`src/rtl/seg7_scan_display_pkg.sv`:
```
// Shared constants for the 4-digit multiplexed 7-segment scanner:
// active-high segment patterns, FSM state encoding and digit count.
package seg7_scan_display_pkg;

   localparam int NUM_DIGITS = 4;

   typedef enum logic {
      ST_BLANK = 1'b0,
      ST_SCAN  = 1'b1
   } state_t;

   // Segment patterns {g,f,e,d,c,b,a}, active-high (inverted at the pins)
   localparam logic [6:0] SEG_0 = 7'h3F;
   localparam logic [6:0] SEG_1 = 7'h06;
   localparam logic [6:0] SEG_2 = 7'h5B;
   localparam logic [6:0] SEG_3 = 7'h4F;
   localparam logic [6:0] SEG_4 = 7'h66;
   localparam logic [6:0] SEG_5 = 7'h6D;
   localparam logic [6:0] SEG_6 = 7'h7D;
   localparam logic [6:0] SEG_7 = 7'h07;
   localparam logic [6:0] SEG_8 = 7'h7F;
   localparam logic [6:0] SEG_9 = 7'h6F;
   localparam logic [6:0] SEG_A = 7'h77;
   localparam logic [6:0] SEG_B = 7'h7C;
   localparam logic [6:0] SEG_C = 7'h39;
   localparam logic [6:0] SEG_D = 7'h5E;
   localparam logic [6:0] SEG_E = 7'h79;
   localparam logic [6:0] SEG_F = 7'h71;

endpackage

```
`src/rtl/seg7_scan_display_hex_to_seg7.sv`:
```
// Combinational hex nibble to 7-segment decoder, active-high segments.
module seg7_scan_display_hex_to_seg7
   import seg7_scan_display_pkg::*;
(
   input  logic [3:0] nib,
   output logic [6:0] seg
);

   // Table lookup of the glyph for one hex digit
   always_comb begin
      seg = SEG_0;
      case (nib)
         4'h0: seg = SEG_0;
         4'h1: seg = SEG_1;
         4'h2: seg = SEG_2;
         4'h3: seg = SEG_3;
         4'h4: seg = SEG_4;
         4'h5: seg = SEG_5;
         4'h6: seg = SEG_6;
         4'h7: seg = SEG_7;
         4'h8: seg = SEG_8;
         4'h9: seg = SEG_9;
         4'hA: seg = SEG_A;
         4'hB: seg = SEG_B;
         4'hC: seg = SEG_C;
         4'hD: seg = SEG_D;
         4'hE: seg = SEG_E;
         4'hF: seg = SEG_F;
         default: seg = SEG_0;
      endcase
   end

endmodule

```
`src/rtl/seg7_scan_display.sv`:
```
// 4-digit common-anode scanner for the CPU debug values. Values are
// snapshotted on the falling edge of clk_cpu (half a CPU period after they
// change) and scanned digit by digit with optional blanking between digits.
module seg7_scan_display
   import seg7_scan_display_pkg::*;
#(
   parameter int SCAN_DIV     = 50000,
   parameter int BLANK_CYCLES = 500
) (
   input  logic        clk,
   input  logic        reset_n,
   input  logic        clk_cpu,
   input  logic        freeze,
   input  logic [15:0] dat_in,
   input  logic [3:0]  dp_in,
   output logic [6:0]  seg_n,
   output logic        dp_n,
   output logic [3:0]  dig_n
);

   localparam int CNT_MAX    = (SCAN_DIV > BLANK_CYCLES) ?
                               ((SCAN_DIV > 2) ? SCAN_DIV : 2) :
                               ((BLANK_CYCLES > 2) ? BLANK_CYCLES : 2);
   localparam int CNT_W      = $clog2(CNT_MAX);
   localparam int IDX_W      = $clog2(NUM_DIGITS);
   localparam int SCAN_LAST  = SCAN_DIV - 1;
   localparam int BLANK_LAST = (BLANK_CYCLES > 0) ? BLANK_CYCLES - 1 : 0;

   logic             clk_cpu_d;
   logic             fall;
   logic [15:0]      snap;
   logic [3:0]       dps;
   state_t           state, state_nxt;
   logic [CNT_W-1:0] cnt, cnt_nxt;
   logic [IDX_W-1:0] idx, idx_nxt;
   logic [3:0]       nib;
   logic [6:0]       seg;

   assign fall = clk_cpu_d & ~clk_cpu;

   // Falling-edge detect on clk_cpu and snapshot capture (freeze wins)
   always_ff @(posedge clk) begin
      if (!reset_n) begin
         clk_cpu_d <= 1'b0;
         snap      <= '0;
         dps       <= '0;
      end else begin
         clk_cpu_d <= clk_cpu;
         if (fall && !freeze) begin
            snap <= dat_in;
            dps  <= dp_in;
         end
      end
   end

   // Next state: blank gap, then drive the next digit; with no gap, scan back to back
   always_comb begin
      state_nxt = state;
      cnt_nxt   = cnt + 1'b1;
      idx_nxt   = idx;
      case (state)
         ST_BLANK: begin
            if (BLANK_CYCLES == 0 || cnt == CNT_W'(BLANK_LAST)) begin
               cnt_nxt   = '0;
               idx_nxt   = idx + 1'b1;
               state_nxt = ST_SCAN;
            end
         end
         ST_SCAN: begin
            if (cnt == CNT_W'(SCAN_LAST)) begin
               cnt_nxt = '0;
               if (BLANK_CYCLES == 0) begin
                  idx_nxt = idx + 1'b1;
               end else begin
                  state_nxt = ST_BLANK;
               end
            end
         end
         default: begin
            state_nxt = ST_BLANK;
            cnt_nxt   = '0;
         end
      endcase
   end

   assign nib = snap[4*idx_nxt +: 4];

   seg7_scan_display_hex_to_seg7 u_hex (
      .nib (nib),
      .seg (seg)
   );

   // State/counter registers and registered pin drive, updated on the same edge
   always_ff @(posedge clk) begin
      if (!reset_n) begin
         state <= ST_BLANK;
         cnt   <= '0;
         idx   <= IDX_W'(NUM_DIGITS - 1);
         seg_n <= 7'h7F;
         dp_n  <= 1'b1;
         dig_n <= 4'hF;
      end else begin
         state <= state_nxt;
         cnt   <= cnt_nxt;
         idx   <= idx_nxt;
         if (state_nxt == ST_SCAN) begin
            seg_n <= ~seg;
            dp_n  <= ~dps[idx_nxt];
            dig_n <= ~(4'b0001 << idx_nxt);
         end else begin
            seg_n <= 7'h7F;
            dp_n  <= 1'b1;
            dig_n <= 4'hF;
         end
      end
   end

endmodule

```
`config.mk`:
```
export PLATFORM = asap7
export DESIGN_NAME = seg7_scan_display
export DESIGN_NICKNAME = d
export VERILOG_FILES = /design/src/rtl/seg7_scan_display_pkg.sv /design/src/rtl/seg7_scan_display_hex_to_seg7.sv /design/src/rtl/seg7_scan_display.sv
export SDC_FILE = /design/constraint.sdc
export NUM_CORES = 1
export LEC_CHECK = 0
export BUFFER_PORTS_ARGS = -buffer_cell BUFx3_ASAP7_75t_R
export CAP_MARGIN = 40
export CORE_ASPECT_RATIO = 0.9
export CORE_UTILIZATION = 35
export CORNER = BC
export CTS_CLUSTER_SIZE = 20
export DETAILED_ROUTE_END_ITERATION = 10
export PLACE_DENSITY = 0.6
export REMOVE_ABC_BUFFERS = 1
export SETUP_SLACK_MARGIN = 15.0
export SLEW_MARGIN = 15
export SYNTH_ARGS = -nofsm -noshare
export SYNTH_HDL_FRONTEND = slang
export SYNTH_SLANG_ARGS = --single-unit
```
`constraint.sdc`:
```
# times in ps, capacitances in fF
create_clock -name clk -period 290 [get_ports clk]
set_input_delay 14.5 -clock clk [delete_from_list [all_inputs] [get_ports clk]]
set_output_delay 14.5 -clock clk [all_outputs]
set_load 5 [all_outputs]
```
# Word level (Yosys, flattened, before mapping)
# Memories as Yosys holds them, arrays and structs flattened.
# Index checks and enable logic that the tools add are counted.
[totals]
latchBits = 0
ram_bits = 0
wordCells = 36
input_bits = 24
memories = 1
regBits = 52
romBits = 112
[mem_list]
columns = ["memory", "depth", "width", "rd", "rd_ports_with_merged_regs", "write_ports", "line_no", "rtl"]
rows = [
  ["(no name shown)", 16, 7, 1, 0, 0, "seg7_scan_display_hex_to_seg7.sv:12", "case (nib)"],
]
[op_classes]
n_mux = 10
eq_ne = 2
bitwise_logic = 6
div_mod_pow = 0
reduce_logical = 3
n_shift = 2
multipliers = 0
magnitude_cmp = 1
add_sub_neg = 2
[op_table]
columns = ["cell", "n"]
rows = [
  ["$mux 16", 2],
  ["$pmux 16 s2", 1],
  ["$add 16x1->16 const B", 1],
  ["$eq 16x16->1 const B", 1],
  ["$eq 16x9->1 const B", 1],
  ["$shiftx 16x5->4", 1],
  ["$not 7->7", 1],
  ["$mux 2", 2],
  ["$not 4->4", 1],
  ["$shl 1x2->4 const A", 1],
  ["$lt 2x3->1 const B", 1],
  ["$mux 1", 3],
  ["$not 1->1", 3],
  ["$add 2x1->2 const B", 1],
  ["$bmux 1 s2", 1],
  ["$pmux 1 s2", 1],
  ["$reduce_and 2->1", 1],
  ["$and 1x1->1", 1],
  ["$logic_and 1x1->1", 1],
  ["$logic_not 1->1", 1],
]

# Depth between registers and ports, before layout
# Gate-level depths: netlist of the first run.
[depth]
word_depth = 6
depth_mapped = 10
mapped_depth_nobuf = 8

# By module
# Synthesis of the first run repeated with hierarchy kept, for this count alone.
[hier_totals]
cells_unflattened = 316
hier_area_um2 = 40.868
[by_module_without_submodules]
columns = ["mod", "seq_area_each_um2", "cells_each", "area_per_inst_um2", "instances"]
rows = [
  ["seg7_scan_display", 15.163, 284, 37.441, 1],
  ["seg7_scan_display_hex_to_seg7", 0.000, 32, 3.426, 1],
]

# Least setup slack after synthesis of the first run
# OpenSTA, ideal clock, no wires.
[synth_path]
path_kind = "register -> register"
startpoint = "register cnt[2]"
endpoint = "register cnt[15]"
stages_incl_launch_ff = 9
required_time_ps = 275.1
arrival_ps = 259.9
slack_ps = 15.2
setup_ps = 14.9
n_path_buf = 0
path_cell_list = "DFFHQNx1 > OR4x2 > OR4x2 > OR3x2 > OR2x2 > OR4x2 > OR3x2 > XNOR2x1 > AND2x4"
[synth_between]
elab_chain_cells = 3
word_cells_on_any_way = 6
cone_classes = "add/sub (1); eq/ne (2); mux (3)"
[synth_lines]
columns = ["element", "line_no", "rtl"]
rows = [
  ["from (decl)", "seg7_scan_display.sv:34", "logic [CNT_W-1:0] cnt, cnt_nxt;"],
  ["from (signal assigned)", "seg7_scan_display.sv:104", "cnt <= cnt_nxt;"],
  ["$add 16x1->16 (tied with other cells)", "seg7_scan_display.sv:59", "cnt_nxt = cnt + 1'b1;"],
  ["$mux 16, on equally long branches", "seg7_scan_display.sv:70, seg7_scan_display.sv:63", ""],
  ["$pmux 16 s2 *", "seg7_scan_display.sv:61", "case (state)"],
]
# Every way passes the cells marked *; elsewhere a longest branch is shown, timed or not.
# A chain may end at the register's enable or synchronous reset.

# Worst setup path after layout of the first run
[layout_path]
startpoint = "register cnt[3]"
endpoint = "register cnt[15]"
# Same word-level chain as after synthesis.

==> results of run 1 <==
==> synth_stat cells (2+ instances only) <==
library cell   n
AO221x1        8
OR4x2          3
OR2x4          2
AO31x2         4
XOR2x2         3
AND4x1         5
NOR3x1         2
OR3x1          6
AOI221x1       2
AND3x1        12
DFFHQNx1      52
INVx1         29
OA211x2       22
OAI21x1        4
OAI22x1        2
NAND2x1       38
BUFx2         12
OR2x2          8
OR3x2          2
OR3x4          3
AND2x2        14
XNOR2x2        2
AO21x1         5
XNOR2x1        2
BUFx3          3
NOR2x1         5
OA222x2        2
OA21x2         3
==> final cells by class <==
type,count,area (sq um)
Multi-Input combinational cell,171,19.2
Inverter,29,1.27
Tap cell,70,2.04
Sequential cell,52,15.2
Clock buffer,6,0.948
Timing Repair Buffer,99,8.03
Clock inverter,2,0.437
Fill cell,509,54.4
==> logic make-up (layout without fill, tap and decap cells) <==
kind of cell | count (synthesis) | count (layout) | synth area share [%]
xor gates and xnor gates | 7 | 7 | 3.14
DFF | 52 | 52 | 41.4
and+or+nand+nor | 105 | 105 | 27.5
AOI/OAI and AO/OA | 57 | 58 | 21.1
adders and majority gates | 1 | 1 | 0.358
buffers and inverters | 44 | 136 | 6.57
==> worst max-delay path: stages, from the launching register on <==
cell      delay (ps)
DFFHQNx1          45
OR4x2             35
OR4x2             37
OR3x2             30
OR2x2             22
OR4x2             38
OR3x2             29
XNOR2x1           10
AND2x4            15
==> metrics by stage <==
stage | total power (uW) | instances
after floorplan | 317 | 251
final | 532 | 429
after detailed placement | 332 | 368
after CTS | 531 | 419
after global routing | 545 | 429
after global placement | 332 | 368
==> layer usage <==
layer / up-vias / wire, um / track usage (%)
M6: 0 / 0 / 0
M2: 1380 / 302 / 13.3
M5: 0 / 19 / 1.66
M7: - / 0 / 0
M4: 20 / 46 / 1.81
M1: 1106 / - / -
M3: 109 / 294 / 9.54
==> power groups by stage <==
stage | combinational (uW) | clock (uW) | sequential (uW)
2_1_floorplan | 26.8 | 0 | 290
3_3_place_gp | 41.3 | 0 | 291
3_5_place_dp | 41.2 | 0 | 291
4_1_cts | 54.0 | 197 | 280
5_1_grt | 60.7 | 204 | 280
6_report | 57.9 | 195 | 279
==> flip-flops by register name, summed over array words and instances, names as in the netlist <==
name / flops
dp_n: 1
seg_n: 7
dps: 4
clk_cpu_d: 1
state: 1
dig_n: 4
snap: 16
idx: 2
cnt: 16
==> cells in the final DEF, fill, tap and decap left out, drive strengths merged, types with 2 or more instances in the layout <==
cell	netlist	routed
BUF	15	105
DFFHQN	52	52
NAND2	38	38
INV	29	30
OA211	22	22
AND2	15	15
AND3	12	12
OR3	11	11
OR2	10	10
AO221	8	8
AND4	6	6
NOR2	5	5
AO21	5	5
AO31	4	4
OAI21	4	4
XNOR2	4	4
OA21	3	3
OA222	2	3
OR4	3	3
XOR2	3	3
NOR3	2	2
OAI22	2	2
AOI221	2	2
==> worst paths after layout <==
kind	from	to	cells after the start
setup / recovery	cnt[3]	cnt[15]	8
hold / removal	reset_n	idx[1]	3
setup reg to reg	cnt[3]	cnt[15]	8
hold reg to reg	cnt[12]	cnt[12]	2
==> repair_timing <==
action | 4_1_cts | 5_1_grt
setup buffers | 0 | 9
setup endpoints to repair | 0 | 6
resized for setup | 0 | 0
hold buffers | 43 | 0
endpoints found under the hold margin | 23 | 0
==> results.json, run 1 <==
{
  "ys_seq_elements": 52,
  "min_path_type": "input port to register",
  "setup_viol": 0,
  "clkPwrFrac_pct": 36.6,
  "crit_fanout": 4,
  "die_height_um": 11.7,
  "initialDrtViolationCount": 85,
  "comb_power_share_pct": 10.9,
  "status": "completed",
  "num_vias": 2615,
  "netlist_instances": 266,
  "fin_tns_setup_ps": 0,
  "cts_buffer_depth": 2,
  "wl_per_cell_um": 1.54,
  "pwr-share-seq_pct": 52.5,
  "num_rows": 35,
  "gr-usage-all-layers_pct": 5.35,
  "fin_worst_skew_ps": 3.28,
  "yosys.area.top_type": "DFFHQNx1",
  "tightest_slew_ps": 89.6,
  "diodes": 0,
  "cts_tree": "built",
  "power.internal_uw": 406,
  "port_buffers": 35,
  "grt_pass1_wl_mm": 1.07,
  "post_drt_via_cell_ratio": 6.10,
  "max-vdd-ir-drop_uv": 3700,
  "syn_area_per_cell_sq_um": 0.138,
  "crit_type": "register to register",
  "cts_sinks": 52,
  "die-area_sq_um": 150,
  "place.gp.congestion": 0.543,
  "hold_violations": 0,
  "syn_to_final_growth_pct": 28.7,
  "pre_cts_ws_ps": 15.4,
  "power_switching_uw": 126,
  "grt_pass1_vias": 2422,
  "cp.required_ps": 328,
  "start_kind": "register",
  "final_core_util_pct": 46.4,
  "report.final.slew_viol_count": 0,
  "postPlaceCellArea_sq_um": 41.6,
  "final_area_sq_um": 47.1,
  "slew_headroom_pct": 72.0,
  "layout.nets": 382,
  "dr.pass1.iters": 4,
  "synth_ff_type": "DFFHQNx1",
  "grt_max_degree": 41,
  "hold_ws_ps": 3.79,
  "drive_gt1_share_pct": 50.7,
  "setup_ws_ps": 19.9,
  "numCtsBuffers": 5,
  "synth_top_cell_area_share_pct": 41.4,
  "ys_async_sr_fraction_pct": 0,
  "synth-seq-area-share_pct": 41.4,
  "grt-ovfl-total": 0,
  "core_area_sq_um": 102,
  "wl_um": 661,
  "root_buffer": "BUFx4",
  "dp_hpwl_um": 451,
  "min_period_over_period_pct": 93.1,
  "netlist_area_sq_um": 36.6,
  "htree_levels": 2,
  "fmax_mhz": 3700,
  "drc_errors": 0,
  "start_util_pct": 36.1,
  "switching_share_pct": 23.7,
  "io_pins": 36,
  "power_density_nw_per_um2": 11300,
  "cp.arrival_ps": 308,
  "min_period_ps": 270,
  "max_cap_violations": 0,
  "reg2reg_slack_ps": 20,
  "insertion_delay_ps": 45,
  "p_leak_uw": 0.0320,
  "die_x_um": 12.8,
  "synthTopCellsByArea": "DFFHQNx1 41%, NAND2x1 9.1%, OA211x2 7.0%",
  "yosysWarnings": 1,
  "ant_nets": 0,
  "synth_cell_types": 39,
  "setup.worst_path.end_class": "register",
  "rsz0062_at_grt": "no",
  "clkSlewWorstSetupHoldPaths_ps": 24
}
Power figures use the tool's default switching activity.
==> run 2, diff against run 1 <==
==> constraint.sdc (replaced) <==
# times in ps, capacitances in fF
create_clock -name clk -period 290 [get_ports clk]
set_input_delay 29 -clock clk [delete_from_list [all_inputs] [get_ports clk]]
set_output_delay 29 -clock clk [all_outputs]
set_load 5 [all_outputs]
==> run 2 against run 1 <==
Sequential power hardly changed. Worst hold slack worse by 3.7 ps. Register-to-register slack about the same. Largest cell class unchanged. Largest power group unchanged.
==> results.json, run 2 (synthesized netlist as in run 1, its figures left out) <==
{
  "die-area_sq_um": 150,
  "hold_ws_ps": 0.0501,
  "cp.arrival_ps": 309,
  "port_buffers": 35,
  "final_cell_mix": "52 x DFFHQNx1, 52 x BUFx3, 38 x NAND2x1",
  "drive_gt1_share_pct": 46.2,
  "die_height_um": 11.7,
  "start_kind": "register",
  "syn_to_final_growth_pct": 20.4,
  "fin_tns_setup_ps": 0,
  "report.final.slew_viol_count": 0,
  "setup.worst_path.end_class": "register",
  "numCtsBuffers": 5,
  "hold_violations": 0,
  "diodes": 0,
  "dr.pass1.iters": 3,
  "crit_buf_inv": 1,
  "root_buffer": "BUFx4",
  "htree_levels": 2,
  "post_drt_via_cell_ratio": 6.16,
  "cp_slowest_cell": "DFFHQNx1",
  "grt_pass1_wl_mm": 1.01,
  "cts_sinks": 52,
  "cp.required_ps": 327,
  "reg.largest.list": "cnt x16, snap x16, seg_n x7",
  "wl_um": 619,
  "fmax_mhz": 3690,
  "layout.nets": 348,
  "wl_per_cell_um": 1.57,
  "io_pins": 36,
  "core_area_sq_um": 102,
  "grt-ovfl-total": 0,
  "clkSlewWorstSetupHoldPaths_ps": 26,
  "tightest_slew_ps": 90.3,
  "min_period_over_period_pct": 93.5,
  "min_path_type": "input port to register",
  "min_period_ps": 271,
  "regArea_sq_um": 15.2,
  "cts_tree": "built",
  "multiInputGateArea_sq_um": 19.1,
  "initialDrtViolationCount": 69,
  "insertion_delay_ps": 46,
  "p_leak_uw": 0.0302,
  "place.gp.congestion": 0.546,
  "max-vdd-ir-drop_uv": 3390,
  "max_cap_violations": 0,
  "rsz0062_at_grt": "yes",
  "worst_path_largest_cell_delay_ps": 48,
  "gr-usage-all-layers_pct": 5.10,
  "die_x_um": 12.8,
  "num_rows": 35,
  "status": "completed",
  "fin_worst_skew_ps": 4.93,
  "critical-path-top-delay-family": "compound AO/OA/AOI/OAI gates",
  "power_density_nw_per_um2": 11200,
  "crit_type": "register to register",
  "cts_buffer_depth": 2,
  "grt_max_degree": 41,
  "grt_pass1_vias": 2095,
  "ant_nets": 0,
  "setup_viol": 0,
  "num_vias": 2432,
  "crit_chain": "AND4x1, AND4x1, BUFx3, AO31x2, OA21x2, OA222x2, OR2x2, OA21x2, AO221x1",
  "nFillCells": 475,
  "slew_headroom_pct": 71.8,
  "dp_hpwl_um": 442,
  "crit_fanout": 10,
  "start_util_pct": 36.1,
  "drc_errors": 0
}
==> run 2: changes by cell type in the layout (fill, tap and decap cells not counted), sizes merged <==
cell / delta
BUF: -32
CKINVDC: -1
OA222: -1
==> run 2: layout make-up <==
| type | count | area share (%) |
|---|---|---|
| clock inverters | 1 | 0.264 |
| repair buffers | 66 | 12.6 |
| multi-input cells | 170 | 43.2 |
| flip-flops and latches | 52 | 34.4 |
| clock buffers | 7 | 1.95 |
| inverters | 29 | 2.91 |
| well taps | 70 | 4.63 |
==> run 2: per-stage QoR <==
stage	worst slack, ps	utilization (%)	instance area, sq um	cells	power, uW
detailed placement	11.7	40.8	41.5	366	331
finish	18.8	43.4	44.1	395	494
global route	10.8	43.4	44.1	395	505
global placement	13.7	40.8	41.5	366	331
floorplan	11.7	-	35.5	251	317
CTS	15.3	41.9	42.5	375	492
==> run 2: power breakdown <==
group | switching, uW | internal [uW]
Clock | 91.9 | 76.6
Combinational | 18.0 | 27.4
Sequential | 4.66 | 275
==> run 2: path summary, 6_finish.rpt <==
check             cells past startpoint  endpoint      from  slack (ps)
hold reg to reg                       2   cnt[12]   cnt[12]          48
setup reg to reg                      9  seg_n[3]     state          19
setup / recovery                      9  seg_n[3]     state          19
hold / removal                        2    dps[2]  dp_in[2]        0.05
==> run 2: worst register-to-register path: stages (launching register included) <==
cell,delay [ps]
DFFHQNx1,48
AND4x1,25
AND4x1,35
BUFx3,21
AO31x2,19
OA21x2,20
OA222x2,40
OR2x2,22
OA21x2,15
AO221x1,20
==> run 2: what timing repair did <==
item,CTS,global route
hold buffers,1,13
endpoints found under the setup margin,0,6
setup buffers,0,7
resized for setup,0,2
endpoints found under the hold margin,1,13
==> run 2: metal layers <==
layer	global-route usage [%]	wire, um	vias up
M4	2.23	51	17
M5	1.55	19	0
M2	13.3	294	1293
M1	-	-	1032
M3	8.12	253	90
M6	0	0	0
M7	0	0	-
==> run 3, diff against run 2 <==
--- a/config.mk
+++ b/config.mk
@@ -6,4 +6,5 @@
 export NUM_CORES = 1
 export LEC_CHECK = 0
+export ABC_AREA = 1
 export BUFFER_PORTS_ARGS = -buffer_cell BUFx3_ASAP7_75t_R
 export CAP_MARGIN = 40
@@ -13,5 +14,5 @@
 export CTS_CLUSTER_SIZE = 20
 export DETAILED_ROUTE_END_ITERATION = 10
-export PLACE_DENSITY = 0.6
+export PLACE_DENSITY = 0.59
 export REMOVE_ABC_BUFFERS = 1
 export SETUP_SLACK_MARGIN = 15.0
==> constraint.sdc (replaced) <==
# times in ps, capacitances in fF
create_clock -name clk -period 290 [get_ports clk]
set_input_delay 29 -clock clk [delete_from_list [all_inputs] [get_ports clk]]
set_output_delay 29 -clock clk [all_outputs]
set_load 10 [all_outputs]
==> run 3 against run 2 <==
Clock power is 20% higher. Wire length up 12%. Final area up 14%. Total power is 7.6% higher. First-iteration DRC count decreased by 42%. Clock skew is 2.1 ps lower. Sequential power hardly changed. Maximum frequency up 2.1%. Utilization fell by 1.0 points.
==> results.json, run 3 <==
{
  "synth_top_cell_area_share_pct": 35.8,
  "netlist_area_sq_um": 42.4,
  "crit_fanout": 10,
  "dp.cells": 439,
  "insertion_delay_ps": 44,
  "die-area_sq_um": 169,
  "synth_ff_type": "DFFHQNx1",
  "grt-ovfl-total": 0,
  "clkSlewWorstSetupHoldPaths_ps": 22,
  "wl_um": 694,
  "grt_pass1_vias": 2495,
  "rsz0062_at_grt": "no",
  "hold_violations": 0,
  "final_core_util_pct": 42.4,
  "setup_viol": 0,
  "netlist_instances": 332,
  "final_area_sq_um": 50.3,
  "p_leak_uw": 0.0345,
  "min_period_ps": 266,
  "die_x_um": 13.6,
  "critical-path-top-delay-family": "simple AND/OR/NAND/NOR gates",
  "dp_hpwl_um": 535,
  "cp_common_cell": "NOR2x2",
  "synth_compound_area_share_pct": 18.8,
  "dr.pass1.iters": 2,
  "drive_gt1_share_pct": 39.4,
  "report.final.slew_viol_count": 0,
  "drc_errors": 0,
  "grt_pass1_wl_mm": 1.17,
  "start_kind": "register",
  "ys_top_cells_by_count": "52 x DFFHQNx1, 47 x INVx1, 41 x NAND2x1",
  "max-vdd-ir-drop_uv": 3160,
  "fin_tns_setup_ps": 0,
  "cp_slowest_cell": "DFFHQNx2",
  "synth_fa_ha_area_share_pct": 0,
  "diodes": 0,
  "cts_buffer_depth": 2,
  "die_height_um": 12.4,
  "layout.nets": 411,
  "ys_async_sr_fraction_pct": 0,
  "io_pins": 36,
  "final_cells": 464,
  "core_area_sq_um": 119,
  "grt_max_degree": 41,
  "post_drt_via_cell_ratio": 5.76,
  "htree_levels": 2,
  "yosys.area.top_type": "DFFHQNx1",
  "synth-seq-area-share_pct": 35.8,
  "yosysWarnings": 1,
  "numCtsBuffers": 5,
  "crit_chain": "NOR2x2, NAND2x2, NOR2x2, NAND2x2, OAI21x1, BUFx6f, NAND3x1, AOI21x1, NOR2x2, AND2x4, NOR2x1, AO21x1, NAND2x1",
  "status": "completed",
  "synth.most_common_cell": "DFFHQNx1",
  "fmax_mhz": 3760,
  "place.gp.congestion": 0.534,
  "root_buffer": "BUFx4",
  "synth_cell_types": 32,
  "start_util_pct": 35.7,
  "gr-usage-all-layers_pct": 5.32,
  "num_vias": 2671,
  "postPlaceCellArea_sq_um": 47.3,
  "slew_headroom_pct": 70.0,
  "min_period_over_period_pct": 91.6,
  "cp.arrival_ps": 302,
  "syn_to_final_growth_pct": 18.7,
  "finalPower_uw": 531,
  "crit_buf_inv": 1,
  "ant_nets": 0,
  "ys_seq_elements": 52,
  "synth_comb_area_leader": "simple AND/OR/NAND/NOR gates",
  "initialDrtViolationCount": 40,
  "cts_tree": "built",
  "synth_xor_area_share_pct": 1.89,
  "power_density_nw_per_um2": 10600,
  "fin_worst_skew_ps": 2.80,
  "max_cap_violations": 0,
  "reg.largest.list": "cnt x16, snap x16, seg_n x7",
  "cp.required_ps": 326,
  "cts_sinks": 52,
  "synthTopCellsByArea": "DFFHQNx1 36%, NAND2x1 8.5%, OA211x2 5.8%",
  "setup.worst_path.end_class": "register",
  "min_path_type": "input port to register",
  "num_rows": 38,
  "final_cell_mix": "49 x DFFHQNx1, 49 x BUFx3, 47 x INVx1",
  "syn_area_per_cell_sq_um": 0.128,
  "worst_path_largest_cell_delay_ps": 53,
  "wl_per_cell_um": 1.50,
  "port_buffers": 35,
  "tightest_slew_ps": 95.9,
  "crit_type": "register to register",
  "yosys.area_share.simple_pct": 35.3
}
-- run 3: what timing repair did --
item / CTS / global route
setup buffers: 0 / 9
hold endpoints to repair: 1 / 7
gates resized for setup: 0 / 8
setup endpoints to repair: 0 / 6
hold buffers: 1 / 7
-- run 3: report_power, final --
part | internal, uW | leakage (uW) | switching, uW
Combinational | 25.5 | 0.0253 | 23.5
Clock | 112 | 0.00111 | 90.3
Sequential | 275 | 0.00807 | 4.68
Total | 413 | 0.0345 | 119
-- run 3: logic make-up after synthesis --
family                    after synthesis
DFF                                    52
and+or+nand+nor                       140
AOI/OAI and AO/OA                      71
buffers and inverters                  64
xor gates and xnor gates                5
-- run 3: final timing paths --
kind             start  endpoint  slack (ps)  cells after the start
max             cnt[4]  seg_n[6]          24                     13
min          dat_in[1]   snap[1]           2                      2
max reg2reg     cnt[4]  seg_n[6]          24                     13
min reg2reg     dps[2]      dp_n          45                      2
-- run 3: area by class of cell --
class / count / area, sq um
Clock buffer: 7 / 1.18
Clock inverter: 1 / 0.0729
Fill cell: 606 / 68.3
Inverter: 53 / 2.48
Multi-Input combinational cell: 216 / 24.0
Sequential cell: 52 / 15.2
Tap cell: 76 / 2.22
Timing Repair Buffer: 59 / 5.13
-- run 3: metal layers --
layer | part of all wire, % | vias up | track usage (%) | wire (um)
M1 | - | 1170 | - | -
M3 | 43 | 84 | 9.28 | 298
M2 | 49 | 1400 | 13.7 | 338
M7 | 0 | - | 0 | 0
M5 | 2.3 | 0 | 1.44 | 16
M6 | 0 | 0 | 0 | 0
M4 | 5.8 | 17 | 1.68 | 40
-- run 3: metrics by stage --
step | setup WS, ps | hold WS (ps)
global route | 15.1 | 0.0405
CTS | 15.8 | 0.907
detailed placement | 16.1 | 44.2
global placement | 20.7 | 43.9
finish | 24.3 | 1.81
floorplan | -3.84 | 24.7
